**src/rtl/hazard_control_unit_if.sv**
```systemverilog
// Decode/Execute boundary signals between the pipeline and the hazard control unit.
// The pipeline side uses master and the hazard unit uses slave.
interface hazard_control_unit_if #(
    parameter int CNT_W = 16
);
    logic             decode_valid;
    logic [3:0]       rs1_decode;
    logic [3:0]       rs2_decode;
    logic             uses_rs1_decode;
    logic             uses_rs2_decode;
    logic [3:0]       rd_decode;
    logic             wre_decode;
    logic             vector_op_decode;
    logic [3:0]       rd_execute;
    logic             wre_execute;
    logic             load_instruction;
    logic [3:0]       rd_memory;
    logic             wre_memory;
    logic             branch_taken_execute;

    logic             stall_fetch;
    logic             stall_decode;
    logic             nop_mux_select;
    logic             flush_decode;
    logic [1:0]       forwardA_sel;
    logic [1:0]       forwardB_sel;
    logic             vec_busy;
    logic [CNT_W-1:0] stall_cycles;

    modport master (
        output decode_valid, rs1_decode, rs2_decode, uses_rs1_decode, uses_rs2_decode,
               rd_decode, wre_decode, vector_op_decode, rd_execute, wre_execute,
               load_instruction, rd_memory, wre_memory, branch_taken_execute,
        input  stall_fetch, stall_decode, nop_mux_select, flush_decode,
               forwardA_sel, forwardB_sel, vec_busy, stall_cycles
    );

    modport slave (
        input  decode_valid, rs1_decode, rs2_decode, uses_rs1_decode, uses_rs2_decode,
               rd_decode, wre_decode, vector_op_decode, rd_execute, wre_execute,
               load_instruction, rd_memory, wre_memory, branch_taken_execute,
        output stall_fetch, stall_decode, nop_mux_select, flush_decode,
               forwardA_sel, forwardB_sel, vec_busy, stall_cycles
    );
endinterface

```
**src/rtl/hazard_control_unit.sv**
```systemverilog
// Hazard and forwarding controller for the 16-bit pipeline: load-use and vector
// scoreboard stalls, branch flush, and forwarding selects registered into execute.
module hazard_control_unit #(
    parameter int VEC_LATENCY = 4,
    parameter int CNT_W       = 16
) (
    input  logic                 clk,
    input  logic                 reset,
    hazard_control_unit_if.slave bus
);
    localparam int VW = $clog2(VEC_LATENCY + 1);

    logic [VW-1:0]    r_vec_cnt;
    logic [3:0]       r_vec_rd;
    logic [1:0]       r_fwd_a;
    logic [1:0]       r_fwd_b;
    logic [CNT_W-1:0] r_stall_cycles;

    logic w_m1_ex, w_m2_ex, w_m1_mem, w_m2_mem, w_m1_vec, w_m2_vec;
    logic w_load_haz, w_vec_haz, w_vec_busy;
    logic w_stall, w_nop, w_flush, w_issue;
    logic [1:0] w_fwd_a_next, w_fwd_b_next;

    function automatic logic src_match(input logic used, input logic [3:0] src,
                                       input logic [3:0] dst);
        return used && (src == dst);
    endfunction

    assign w_m1_ex  = src_match(bus.uses_rs1_decode, bus.rs1_decode, bus.rd_execute);
    assign w_m2_ex  = src_match(bus.uses_rs2_decode, bus.rs2_decode, bus.rd_execute);
    assign w_m1_mem = src_match(bus.uses_rs1_decode, bus.rs1_decode, bus.rd_memory);
    assign w_m2_mem = src_match(bus.uses_rs2_decode, bus.rs2_decode, bus.rd_memory);
    assign w_m1_vec = src_match(bus.uses_rs1_decode, bus.rs1_decode, r_vec_rd);
    assign w_m2_vec = src_match(bus.uses_rs2_decode, bus.rs2_decode, r_vec_rd);

    assign w_vec_busy = (r_vec_cnt != '0);

    assign w_load_haz = bus.decode_valid && bus.load_instruction && bus.wre_execute
                        && (w_m1_ex || w_m2_ex);

    // A busy vector unit blocks readers and writers of its destination and any new vector op.
    assign w_vec_haz = bus.decode_valid && w_vec_busy
                       && (w_m1_vec || w_m2_vec
                           || (bus.wre_decode && (bus.rd_decode == r_vec_rd))
                           || bus.vector_op_decode);

    // NOTE: every output gets a default first so no path through the block infers a latch.
    always_comb begin
        w_stall = 1'b0;
        w_nop   = 1'b0;
        w_flush = 1'b0;
        if (!reset) begin
            w_nop = 1'b1;
        end else if (bus.branch_taken_execute) begin
            w_flush = 1'b1;
            w_nop   = 1'b1;
        end else if (w_load_haz || w_vec_haz) begin
            w_stall = 1'b1;
            w_nop   = 1'b1;
        end
    end

    assign w_issue = bus.decode_valid && !w_stall && !bus.branch_taken_execute;

    // Execute result is younger than memory result, so it wins when both match.
    always_comb begin
        w_fwd_a_next = 2'b00;
        w_fwd_b_next = 2'b00;
        if (w_issue) begin
            if (w_m1_ex && bus.wre_execute)       w_fwd_a_next = 2'b01;
            else if (w_m1_mem && bus.wre_memory)  w_fwd_a_next = 2'b10;
            if (w_m2_ex && bus.wre_execute)       w_fwd_b_next = 2'b01;
            else if (w_m2_mem && bus.wre_memory)  w_fwd_b_next = 2'b10;
        end
    end

    // NOTE: state updates use non-blocking assignments so every register samples pre-edge values.
    always_ff @(posedge clk) begin
        if (!reset) begin
            r_vec_cnt      <= '0;
            r_vec_rd       <= '0;
            r_fwd_a        <= 2'b00;
            r_fwd_b        <= 2'b00;
            r_stall_cycles <= '0;
        end else begin
            if (w_issue && bus.vector_op_decode) begin
                r_vec_cnt <= VW'(VEC_LATENCY);
                r_vec_rd  <= bus.rd_decode;
            end else if (w_vec_busy) begin
                r_vec_cnt <= r_vec_cnt - VW'(1);
            end
            r_fwd_a <= w_fwd_a_next;
            r_fwd_b <= w_fwd_b_next;
            if (w_stall && (r_stall_cycles != '1))
                r_stall_cycles <= r_stall_cycles + CNT_W'(1);
        end
    end

    assign bus.stall_fetch    = w_stall;
    assign bus.stall_decode   = w_stall;
    assign bus.nop_mux_select = w_nop;
    assign bus.flush_decode   = w_flush;
    assign bus.forwardA_sel   = r_fwd_a;
    assign bus.forwardB_sel   = r_fwd_b;
    assign bus.vec_busy       = w_vec_busy;
    assign bus.stall_cycles   = r_stall_cycles;
endmodule

```
**src/flat_wrapper.sv**
```systemverilog
// flat-port wrapper written by rule: the top's interface ports become plain ports
module hazard_control_unit_flat 
#(
    parameter int VEC_LATENCY = 4,
    parameter int CNT_W       = 16
)
  (clk, reset, bus_decode_valid, bus_rs1_decode, bus_rs2_decode, bus_uses_rs1_decode, bus_uses_rs2_decode, bus_rd_decode, bus_wre_decode, bus_vector_op_decode, bus_rd_execute, bus_wre_execute, bus_load_instruction, bus_rd_memory, bus_wre_memory, bus_branch_taken_execute, bus_stall_fetch, bus_stall_decode, bus_nop_mux_select, bus_flush_decode, bus_forwardA_sel, bus_forwardB_sel, bus_vec_busy, bus_stall_cycles);
  hazard_control_unit_if #(.CNT_W(CNT_W)) bus_i ();
  input  logic clk;
  input  logic reset;
  input wire logic [$bits(bus_i.decode_valid)-1:0] bus_decode_valid;
  input wire logic [$bits(bus_i.rs1_decode)-1:0] bus_rs1_decode;
  input wire logic [$bits(bus_i.rs2_decode)-1:0] bus_rs2_decode;
  input wire logic [$bits(bus_i.uses_rs1_decode)-1:0] bus_uses_rs1_decode;
  input wire logic [$bits(bus_i.uses_rs2_decode)-1:0] bus_uses_rs2_decode;
  input wire logic [$bits(bus_i.rd_decode)-1:0] bus_rd_decode;
  input wire logic [$bits(bus_i.wre_decode)-1:0] bus_wre_decode;
  input wire logic [$bits(bus_i.vector_op_decode)-1:0] bus_vector_op_decode;
  input wire logic [$bits(bus_i.rd_execute)-1:0] bus_rd_execute;
  input wire logic [$bits(bus_i.wre_execute)-1:0] bus_wre_execute;
  input wire logic [$bits(bus_i.load_instruction)-1:0] bus_load_instruction;
  input wire logic [$bits(bus_i.rd_memory)-1:0] bus_rd_memory;
  input wire logic [$bits(bus_i.wre_memory)-1:0] bus_wre_memory;
  input wire logic [$bits(bus_i.branch_taken_execute)-1:0] bus_branch_taken_execute;
  output wire logic [$bits(bus_i.stall_fetch)-1:0] bus_stall_fetch;
  output wire logic [$bits(bus_i.stall_decode)-1:0] bus_stall_decode;
  output wire logic [$bits(bus_i.nop_mux_select)-1:0] bus_nop_mux_select;
  output wire logic [$bits(bus_i.flush_decode)-1:0] bus_flush_decode;
  output wire logic [$bits(bus_i.forwardA_sel)-1:0] bus_forwardA_sel;
  output wire logic [$bits(bus_i.forwardB_sel)-1:0] bus_forwardB_sel;
  output wire logic [$bits(bus_i.vec_busy)-1:0] bus_vec_busy;
  output wire logic [$bits(bus_i.stall_cycles)-1:0] bus_stall_cycles;
  assign bus_i.decode_valid = bus_decode_valid;
  assign bus_i.rs1_decode = bus_rs1_decode;
  assign bus_i.rs2_decode = bus_rs2_decode;
  assign bus_i.uses_rs1_decode = bus_uses_rs1_decode;
  assign bus_i.uses_rs2_decode = bus_uses_rs2_decode;
  assign bus_i.rd_decode = bus_rd_decode;
  assign bus_i.wre_decode = bus_wre_decode;
  assign bus_i.vector_op_decode = bus_vector_op_decode;
  assign bus_i.rd_execute = bus_rd_execute;
  assign bus_i.wre_execute = bus_wre_execute;
  assign bus_i.load_instruction = bus_load_instruction;
  assign bus_i.rd_memory = bus_rd_memory;
  assign bus_i.wre_memory = bus_wre_memory;
  assign bus_i.branch_taken_execute = bus_branch_taken_execute;
  assign bus_stall_fetch = bus_i.stall_fetch;
  assign bus_stall_decode = bus_i.stall_decode;
  assign bus_nop_mux_select = bus_i.nop_mux_select;
  assign bus_flush_decode = bus_i.flush_decode;
  assign bus_forwardA_sel = bus_i.forwardA_sel;
  assign bus_forwardB_sel = bus_i.forwardB_sel;
  assign bus_vec_busy = bus_i.vec_busy;
  assign bus_stall_cycles = bus_i.stall_cycles;
  hazard_control_unit #(.VEC_LATENCY(VEC_LATENCY), .CNT_W(CNT_W)) u_core (.clk(clk), .reset(reset), .bus(bus_i));
endmodule
```
**config.mk**
```make
export PLATFORM = asap7
export DESIGN_NAME = hazard_control_unit_flat
export DESIGN_NICKNAME = d
export VERILOG_FILES = /design/src/rtl/hazard_control_unit_if.sv /design/src/rtl/hazard_control_unit.sv /design/src/flat_wrapper.sv
export SDC_FILE = /design/constraint.sdc
export NUM_CORES = 1
export LEC_CHECK = 0
export ABC_AREA = 1
export BUFFER_PORTS_ARGS = -buffer_cell BUFx2_ASAP7_75t_R
export CAP_MARGIN = 30
export CORE_MARGIN = 0.75
export CORE_UTILIZATION = 60
export CORNER = TC
export CTS_CLUSTER_DIAMETER = 40
export DETAILED_ROUTE_END_ITERATION = 16
export PLACE_DENSITY = 0.87
export RECOVER_POWER = 25
export SYNTH_ARGS = -nofsm -noshare
export SYNTH_HDL_FRONTEND = slang
export SYNTH_SLANG_ARGS = --single-unit
```
**constraint.sdc**
```tcl
# times in ps, capacitances in fF
create_clock -name clk -period 630 [get_ports clk]
set_input_delay 157.5 -clock clk [delete_from_list [all_inputs] [get_ports clk]]
set_output_delay 157.5 -clock clk [all_outputs]
set_load 10 [all_outputs]
```
==> flow_summary.yaml, run 1 <==
pwr:
  vdd_drop_max_mv: 0.991
  internal_power_mw: 0.0699
  netSwitchingFraction_pct: 29.5
  power.density_nw_per_um2: 2490
  p_sw_mw: 0.0292
  total_power_mw: 0.0992
  p_comb_share_pct: 26.2
  clkPwrFrac_pct: 21.7
  p_seq_share_pct: 52.1
  p_leak_nw: 32.9
cells_and_area:
  mostFrequentLayoutCells: "59 x BUFx2, 38 x INVx1, 36 x XOR2x2"
  layout.nets: 346
  diodes: 0
  area_growth_syn_to_layout_pct: 12.7
  layout_commonest_cell: "BUFx2"
  drive_above_1_share_pct: 39.5
  final_cells: 370
  final_util_pct: 68.7
worst_setup_path:
  endpoint_kind: "output pin"
  critPathKind: "in -> out"
  critPathRequiredTime_ps: 473
  arrival_ps: 395
  r2r-start: "u_core.bus.stall_cycles[0]$_SDFFE_PN0P_"
  worst-r2r-setup-slack_ps: 230
  reg2reg_to: "u_core.bus.stall_cycles[8]$_SDFFE_PN0P_"
  cp_max_fo: 5
  ff2ff_path_depth: 8
  worstSetupStartpointType: "input port"
clocking:
  cts_setup_buffers: 0
  cts_buffers: 3
  cts_root_buf: "BUFx2"
  cts_tree: "built"
  clockBufferDepth: 2
  h-tree-depth: 1
  cts.hold.buffers_added: 0
  clkSlewWorstSetupHoldPaths_ps: 45
  clock-sinks: 27
  cts_resized: 0
  clkLatencyLatePin_ps: 52
run:
  cap_viol_max_count: 0
detailed_routing:
  firstDrtPassIters: 3
  wl_um: 591
  initialDrtViolationCount: 47
  via_per_inst: 6.41
  post_drt_wl_per_cell_um: 1.60
  via_count: 2372
  ant_nets: 0
  drc_errors: 0
synthesis:
  syn_avg_cell_area_um2: 0.132
  synth_top_area_cell: "DFFHQNx1"
  yosysSeqAreaShare_pct: 22.3
  synthTopCellsByArea: "DFFHQNx1 22%, XOR2x2 16%, NAND3x1 12%"
  ys_seq_elements: 27
  netlist.area_leader.share_pct: 22.3
  yosys_warnings: 1
  netlist_instances: 267
  synth_nets: 298
  synth_cell_type_count: 31
  syn_area_um2: 35.3
grt:
  grt_start_max_net_pins: 23
  grt_pass1_vias: 2339
  grt_util_all_layers_pct: 9.01
  grt_pass1_wl_um: 997
  grt-ovfl-total: 0
timing:
  final_hold_viol_count: 0
  max_slew_margin_pct: 28.2
  fin_crit_ps: 553
  finalSetupTns_ps: 0
  skew_ps: 4.94
  setup_viol: 0
  whs_ps: 71.2
  rsz0062_at_grt: "no"
  final_max_slew_viol_count: 0
  period_share_pct: 87.7
  worst_pin_slew_ps: 230
  max_freq_mhz: 1810
die:
  die_height_um: 9.17
  core_area_um2: 58.0
  core.rowCount: 28
  pin_count: 56
  start_util_pct: 61.0
  dieArea_um2: 84.2
  die_w_um: 9.17
placement:
  placed_cells: 366
  dp_hpwl_um: 482
  portBuffers: 55
  routabilityCongestion: 0.592
worst_hold_path:
  hold_path.class: "reg -> reg"
  holdCritStartpoint: "u_core.bus.stall_cycles[15]$_SDFFE_PN0P_"
  min_path_cells: 2
  hold_path_end: "u_core.bus.stall_cycles[15]$_SDFFE_PN0P_"
run_status:
  outcome: "completed"
## sequential cells by signal, summed over array words and instances (netlist names)
| name | cells |
|---|---|
| u_core.bus.forwardA_sel | 2 |
| u_core.bus.forwardB_sel | 2 |
| u_core.bus.stall_cycles | 16 |
| u_core.r_vec_cnt | 3 |
| u_core.r_vec_rd | 4 |
## metrics by stage
stage,instance area (um^2),setup WS [ps]
CTS,39.9,77.1
detailed placement,39.6,77.1
global route,39.8,69.9
global placement,39.6,82.6
floorplan,35.3,117
finish,39.8,77.5
## power groups by stage
stage	registers (mW)	clock network [mW]	logic, mW
6_report	0.0516	0.0216	0.0260
5_1_grt	0.0517	0.0231	0.0272
4_1_cts	0.0516	0.0220	0.0260
3_5_place_dp	0.0540	0	0.0260
3_3_place_gp	0.0540	0	0.0257
2_1_floorplan	0.0535	0	0.0199
## worst max-delay path by stage
stage / from / endpoint / slack [ps] / cells past startpoint
finish: bus_rs2_decode[1] / bus_nop_mux_select / 77 / 8
global route: bus_rs2_decode[1] / bus_nop_mux_select / 70 / 8
CTS: bus_rs2_decode[0] / bus_nop_mux_select / 77 / 8
detailed placement: bus_rs2_decode[0] / bus_nop_mux_select / 77 / 8
global placement: bus_rs2_decode[1] / bus_nop_mux_select / 83 / 8
floorplan: bus_rs2_decode[0] / bus_stall_fetch / 117 / 7
## cell type report
| type | count | area, um^2 |
|---|---|---|
| Clock buffer | 4 | 0.292 |
| Fill cell | 327 | 18.2 |
| Multi-Input combinational cell | 185 | 23.9 |
| Sequential cell | 27 | 7.87 |
| Tap cell | 56 | 1.63 |
| Inverter | 40 | 1.84 |
| Timing Repair Buffer | 58 | 4.27 |
## cell families (layout without fill, tap and decap cells)
| kind of cell | count (synthesis) | count (layout) | share of synthesized area (%) |
|---|---|---|---|
| compound gates | 54 | 54 | 17.6 |
| xor+xnor | 45 | 45 | 20.4 |
| simple gates | 86 | 86 | 29.7 |
| buf+inv | 55 | 102 | 10.1 |
| flops | 27 | 27 | 22.3 |
## cells in the mapped netlist (all sizes together)
cell type,instances
AND5,2
OR4,2
AND3,4
NOR3,7
NAND3,27
DFFHQN,27
OAI21,23
AOI21,23
NAND2,12
NOR2,22
OR5,1
XNOR2,9
AND2,4
BUF,15
AO21,2
OA21,5
AOI22,1
INV,40
OR3,5
XOR2,36
## critical path, cell delays in order
cell and delay (ps):
BUFx2 24, XOR2x2 38, NOR2x1 11, NAND3x1 25, AO21x2 30, INVx1 14, OR3x1 46, BUFx2 46
## metal layers
layer	routed length (um)	track usage, %	up-vias	part of all wire [%]
M4	41	1.87	35	6.9
M6	0	0	0	0
M5	27	3.52	0	4.6
M2	235	20.4	1276	40
M7	0	0	-	0
M3	286	17.8	112	48
M1	-	-	949	-
Power figures use the tool's default switching activity.
==> run 2: changes to the inputs <==
--- a/config.mk
+++ b/config.mk
@@ -9,11 +9,11 @@
 export BUFFER_PORTS_ARGS = -buffer_cell BUFx2_ASAP7_75t_R
 export CAP_MARGIN = 30
 export CORE_MARGIN = 0.75
-export CORE_UTILIZATION = 60
+export CORE_UTILIZATION = 53
 export CORNER = TC
 export CTS_CLUSTER_DIAMETER = 40
 export DETAILED_ROUTE_END_ITERATION = 16
-export PLACE_DENSITY = 0.87
+export PLACE_DENSITY = 0.78
 export RECOVER_POWER = 25
 export SYNTH_ARGS = -nofsm -noshare
 export SYNTH_HDL_FRONTEND = slang
==> flow_summary.yaml, run 2 (synthesis gave the netlist of run 1 again) <==
run_status:
  outcome: "completed"
grt:
  grt_pass1_wl_um: 931
  grt_util_all_layers_pct: 7.92
  grt_pass1_vias: 2250
  grt-ovfl-total: 0
  grt_start_max_net_pins: 23
detailed_routing:
  m4_length_um: 46
  via_per_inst: 6.05
  top_layer: "M5"
  ant_nets: 0
  initialDrtViolationCount: 12
  firstDrtPassIters: 2
  drc_errors: 0
  m3_length_um: 281
  post_drt_wl_per_cell_um: 1.48
  wl_um: 553
  via_count: 2263
  wl_m2_um: 205
timing:
  final_hold_viol_count: 0
  fin_crit_ps: 548
  final_max_slew_viol_count: 0
  max_freq_mhz: 1820
  worst_pin_slew_ps: 234
  rsz0062_at_grt: "no"
  skew_ps: 8.76
  setup_viol: 0
  period_share_pct: 87.0
  max_slew_margin_pct: 26.8
  finalSetupTns_ps: 0
  whs_ps: 68.9
cells_and_area:
  drive_above_1_share_pct: 39.5
  mostFrequentLayoutCells: "58 x BUFx2, 38 x INVx1, 36 x XOR2x2"
  final.fill_count: 354
  area_growth_syn_to_layout_pct: 14.0
  seq_area_um2: 7.87
  layout.nets: 346
  largest_register_ffs: 16
  final_area_um2: 40.3
  final_util_pct: 61.0
  diodes: 0
  multiInputGateArea_um2: 23.9
  final_cells: 374
  layout_commonest_cell: "BUFx2"
placement:
  place_area_um2: 39.7
  portBuffers: 55
  placed_cells: 370
  routabilityCongestion: 0.528
  dp_hpwl_um: 465
die:
  dieArea_um2: 93.4
  start_util_pct: 53.5
  core_area_um2: 66.0
  core.rowCount: 30
  die_w_um: 9.67
  die_height_um: 9.67
  pin_count: 56
clocking:
  cts_buffers: 3
  clockBufferDepth: 2
  clkSlewWorstSetupHoldPaths_ps: 45
  h-tree-depth: 1
  cts_setup_buffers: 0
  cts_root_buf: "BUFx2"
  clkLatencyLatePin_ps: 55
  cts_resized: 0
  clock-sinks: 27
  cts_tree: "built"
  cts.hold.buffers_added: 0
pwr:
  vdd_drop_max_mv: 0.886
  p_leak_nw: 33.6
  power.density_nw_per_um2: 2840
worst_setup_path:
  endpoint_kind: "output pin"
  critPathRequiredTime_ps: 473
  cp_max_fo: 5
  worstSetupStartpointType: "input port"
  arrival_ps: 391
  critPathKind: "in -> out"
worst_hold_path:
  hold_path.class: "reg -> reg"
run:
  cap_viol_max_count: 0
## run 2: cell types whose count changed in the layout (fill, tap and decap cells not counted)
cell    delta
BUFx2      -1
BUFx24     +1
## run 2: area by class of cell
class                      count  area share (%)
clock buffer                   4            1.63
inverter                      40            4.56
multi-input combinational    185            59.3
sequential                    27            19.5
tap                           60            4.34
timing repair buffer          58            10.6
## run 2: path summary, 6_finish.rpt
path / from / endpoint / slack, ps / cells after the start
max reg2reg: u_core.bus.stall_cycles[0]$_SDFFE_PN0P_ / u_core.bus.stall_cycles[11]$_SDFFE_PN0P_ / 221 / 8
max: bus_rs2_decode[1] / bus_nop_mux_select / 82 / 8
min reg2reg: u_core.bus.stall_cycles[15]$_SDFFE_PN0P_ / u_core.bus.stall_cycles[15]$_SDFFE_PN0P_ / 69 / 2
min: u_core.bus.stall_cycles[15]$_SDFFE_PN0P_ / u_core.bus.stall_cycles[15]$_SDFFE_PN0P_ / 69 / 2
## run 2: stage by stage
step	power [mW]	setup WS [ps]
final	0.114	81.7
after global routing	0.117	73.6
after CTS	0.115	80.4
after detailed placement	0.0799	80.4
after global placement	0.0797	82.8
after floorplan	0.0734	117
## run 2: worst max-delay path, stage by stage
cell     delay, ps
BUFx2           24
XOR2x2          37
NOR2x1          11
NAND3x1         25
AO21x2          29
INVx1           13
OR3x1           46
BUFx2           45
## run 2: power by group
group	internal, mW	total [mW]	switching [mW]
combinational	0.0126	0.0257	0.0132
sequential	0.0508	0.0516	0.000821
clock	0.0207	0.0370	0.0163
total	0.0840	0.114	0.0303
## run 2: metal layers
metal / global-route usage [%] / vias up
M3: 16.9 / 110
M5: 2.42 / 0
M2: 16.6 / 1174
M7: 0 / -
M4: 2.32 / 30
M1: - / 949
M6: 0 / 0
==> run 3: changes to the inputs <==
--- a/config.mk
+++ b/config.mk
@@ -11,6 +11,7 @@
 export CORE_MARGIN = 0.75
 export CORE_UTILIZATION = 53
 export CORNER = TC
+export CTS_BUF_LIST = BUFx16f_ASAP7_75t_R
 export CTS_CLUSTER_DIAMETER = 40
 export DETAILED_ROUTE_END_ITERATION = 16
 export PLACE_DENSITY = 0.78
==> flow_summary.yaml, run 3 (synthesis gave the netlist of run 1 again) <==
run_status:
  outcome: "completed"
pwr:
  vdd_drop_max_mv: 1.51
  p_leak_nw: 34.7
  power.density_nw_per_um2: 3460
  total_power_mw: 0.142
worst_setup_path:
  critPathKind: "in -> out"
  arrival_ps: 391
  worstSetupStartpointType: "input port"
  reg2reg_to: "u_core.bus.stall_cycles[11]$_SDFFE_PN0P_"
  ff2ff_path_depth: 8
  endpoint_kind: "output pin"
  critPathRequiredTime_ps: 473
  r2r-start: "u_core.bus.stall_cycles[0]$_SDFFE_PN0P_"
  cp_max_fo: 5
  worst-r2r-setup-slack_ps: 228
grt:
  grt-ovfl-total: 0
  grt_pass1_vias: 2270
  grt_start_max_net_pins: 23
  grt_pass1_wl_um: 945
  grt_util_all_layers_pct: 8.13
detailed_routing:
  drc_errors: 0
  ant_nets: 0
  wl_um: 561
  firstDrtPassIters: 2
  post_drt_wl_per_cell_um: 1.50
  initialDrtViolationCount: 14
  via_count: 2263
  via_per_inst: 6.05
timing:
  rsz0062_at_grt: "no"
  max_slew_margin_pct: 27.8
  max_freq_mhz: 1820
  setup_viol: 0
  worst_pin_slew_ps: 231
  finalSetupTns_ps: 0
  final_max_slew_viol_count: 0
  final_hold_viol_count: 0
  period_share_pct: 87.0
  skew_ps: 2.44
  fin_crit_ps: 548
clocking:
  clkSlewWorstSetupHoldPaths_ps: 12
  cts_buffers: 3
  cts_root_buf: "BUFx16f"
  cts_setup_buffers: 0
  clockBufferDepth: 2
  cts_resized: 0
  cts_tree: "built"
  clkLatencyLatePin_ps: 38
  clock-sinks: 27
  h-tree-depth: 1
  cts.hold.buffers_added: 0
cells_and_area:
  largest_register_ffs: 16
  diodes: 0
  final_cells: 374
  mostFrequentLayoutCells: "55 x BUFx2, 38 x INVx1, 36 x XOR2x2"
  final_util_pct: 62.0
  final_area_um2: 40.9
  area_growth_syn_to_layout_pct: 15.8
  layout.nets: 346
  drive_above_1_share_pct: 39.5
  layout_commonest_cell: "BUFx2"
die:
  core.rowCount: 30
  dieArea_um2: 93.4
  pin_count: 56
  start_util_pct: 53.5
  die_height_um: 9.67
  core_area_um2: 66.0
  die_w_um: 9.67
worst_hold_path:
  min_path_cells: 2
  holdCritStartpoint: "u_core.bus.stall_cycles[15]$_SDFFE_PN0P_"
  hold_path_end: "u_core.bus.stall_cycles[15]$_SDFFE_PN0P_"
  hold_path.class: "reg -> reg"
placement:
  routabilityCongestion: 0.528
  place_area_um2: 39.7
  portBuffers: 55
  dp_hpwl_um: 465
  placed_cells: 370
run:
  cap_viol_max_count: 0
==> run 3: cell count changes in the layout (fill, tap and decap cells not counted) <==
cell | previous run | this run
BUFx24 | 1 | 0
BUFx16f | 0 | 4
BUFx2 | 58 | 55
==> run 3: how the worst max path moves through the flow <==
stage	from	end	slack, ps
floorplan	bus_rs2_decode[0]	bus_stall_fetch	117
global placement	bus_rs2_decode[1]	bus_nop_mux_select	83
detailed placement	bus_rs2_decode[1]	bus_nop_mux_select	80
CTS	bus_rs2_decode[1]	bus_nop_mux_select	80
global route	bus_rs2_decode[1]	bus_nop_mux_select	74
finish	bus_rs2_decode[1]	bus_nop_mux_select	82
==> run 3: through the flow <==
stage	setup slack (ps)	hold WS (ps)
after global routing	73.6	75.8
after floorplan	117	69.2
after global placement	82.8	69.5
after CTS	80.4	69.7
after detailed placement	80.4	69.6
final	81.6	72.9
==> run 3: cell type report <==
type                    instances  area (um^2)
well taps                      60         1.75
repair buffers                 58         4.27
inverters                      40         1.84
flip-flops and latches         27         7.87
clock buffers                   4         1.28
multi-input cells             185         23.9
fillers                       349         25.1
==> run 3: where the power goes <==
part	internal [mW]	total, mW	leakage (nW)	switching (mW)
Clock	0.0439	0.0632	2.05	0.0194
Sequential	0.0518	0.0527	5.92	0.000820
Combinational	0.0126	0.0257	26.7	0.0131
==> run 3: per-layer routing <==
metal  vias to the layer above  GRT usage (%)  wire length [um]  part of all wire (%)
M7                           -              0                 0                     0
M6                           0              0                 0                     0
M5                           0           3.13                22                   3.9
M4                          31           2.32                48                   8.6
M3                         102           17.2               284                    51
M2                        1181           16.6               205                    37
M1                         949              -                 -                     -
==> run 3: worst max-delay path, cell delays in order <==
cell     delay [ps]
BUFx2            24
XOR2x2           37
NOR2x1           11
NAND3x1          25
AO21x2           29
INVx1            13
OR3x1            46
BUFx2            45
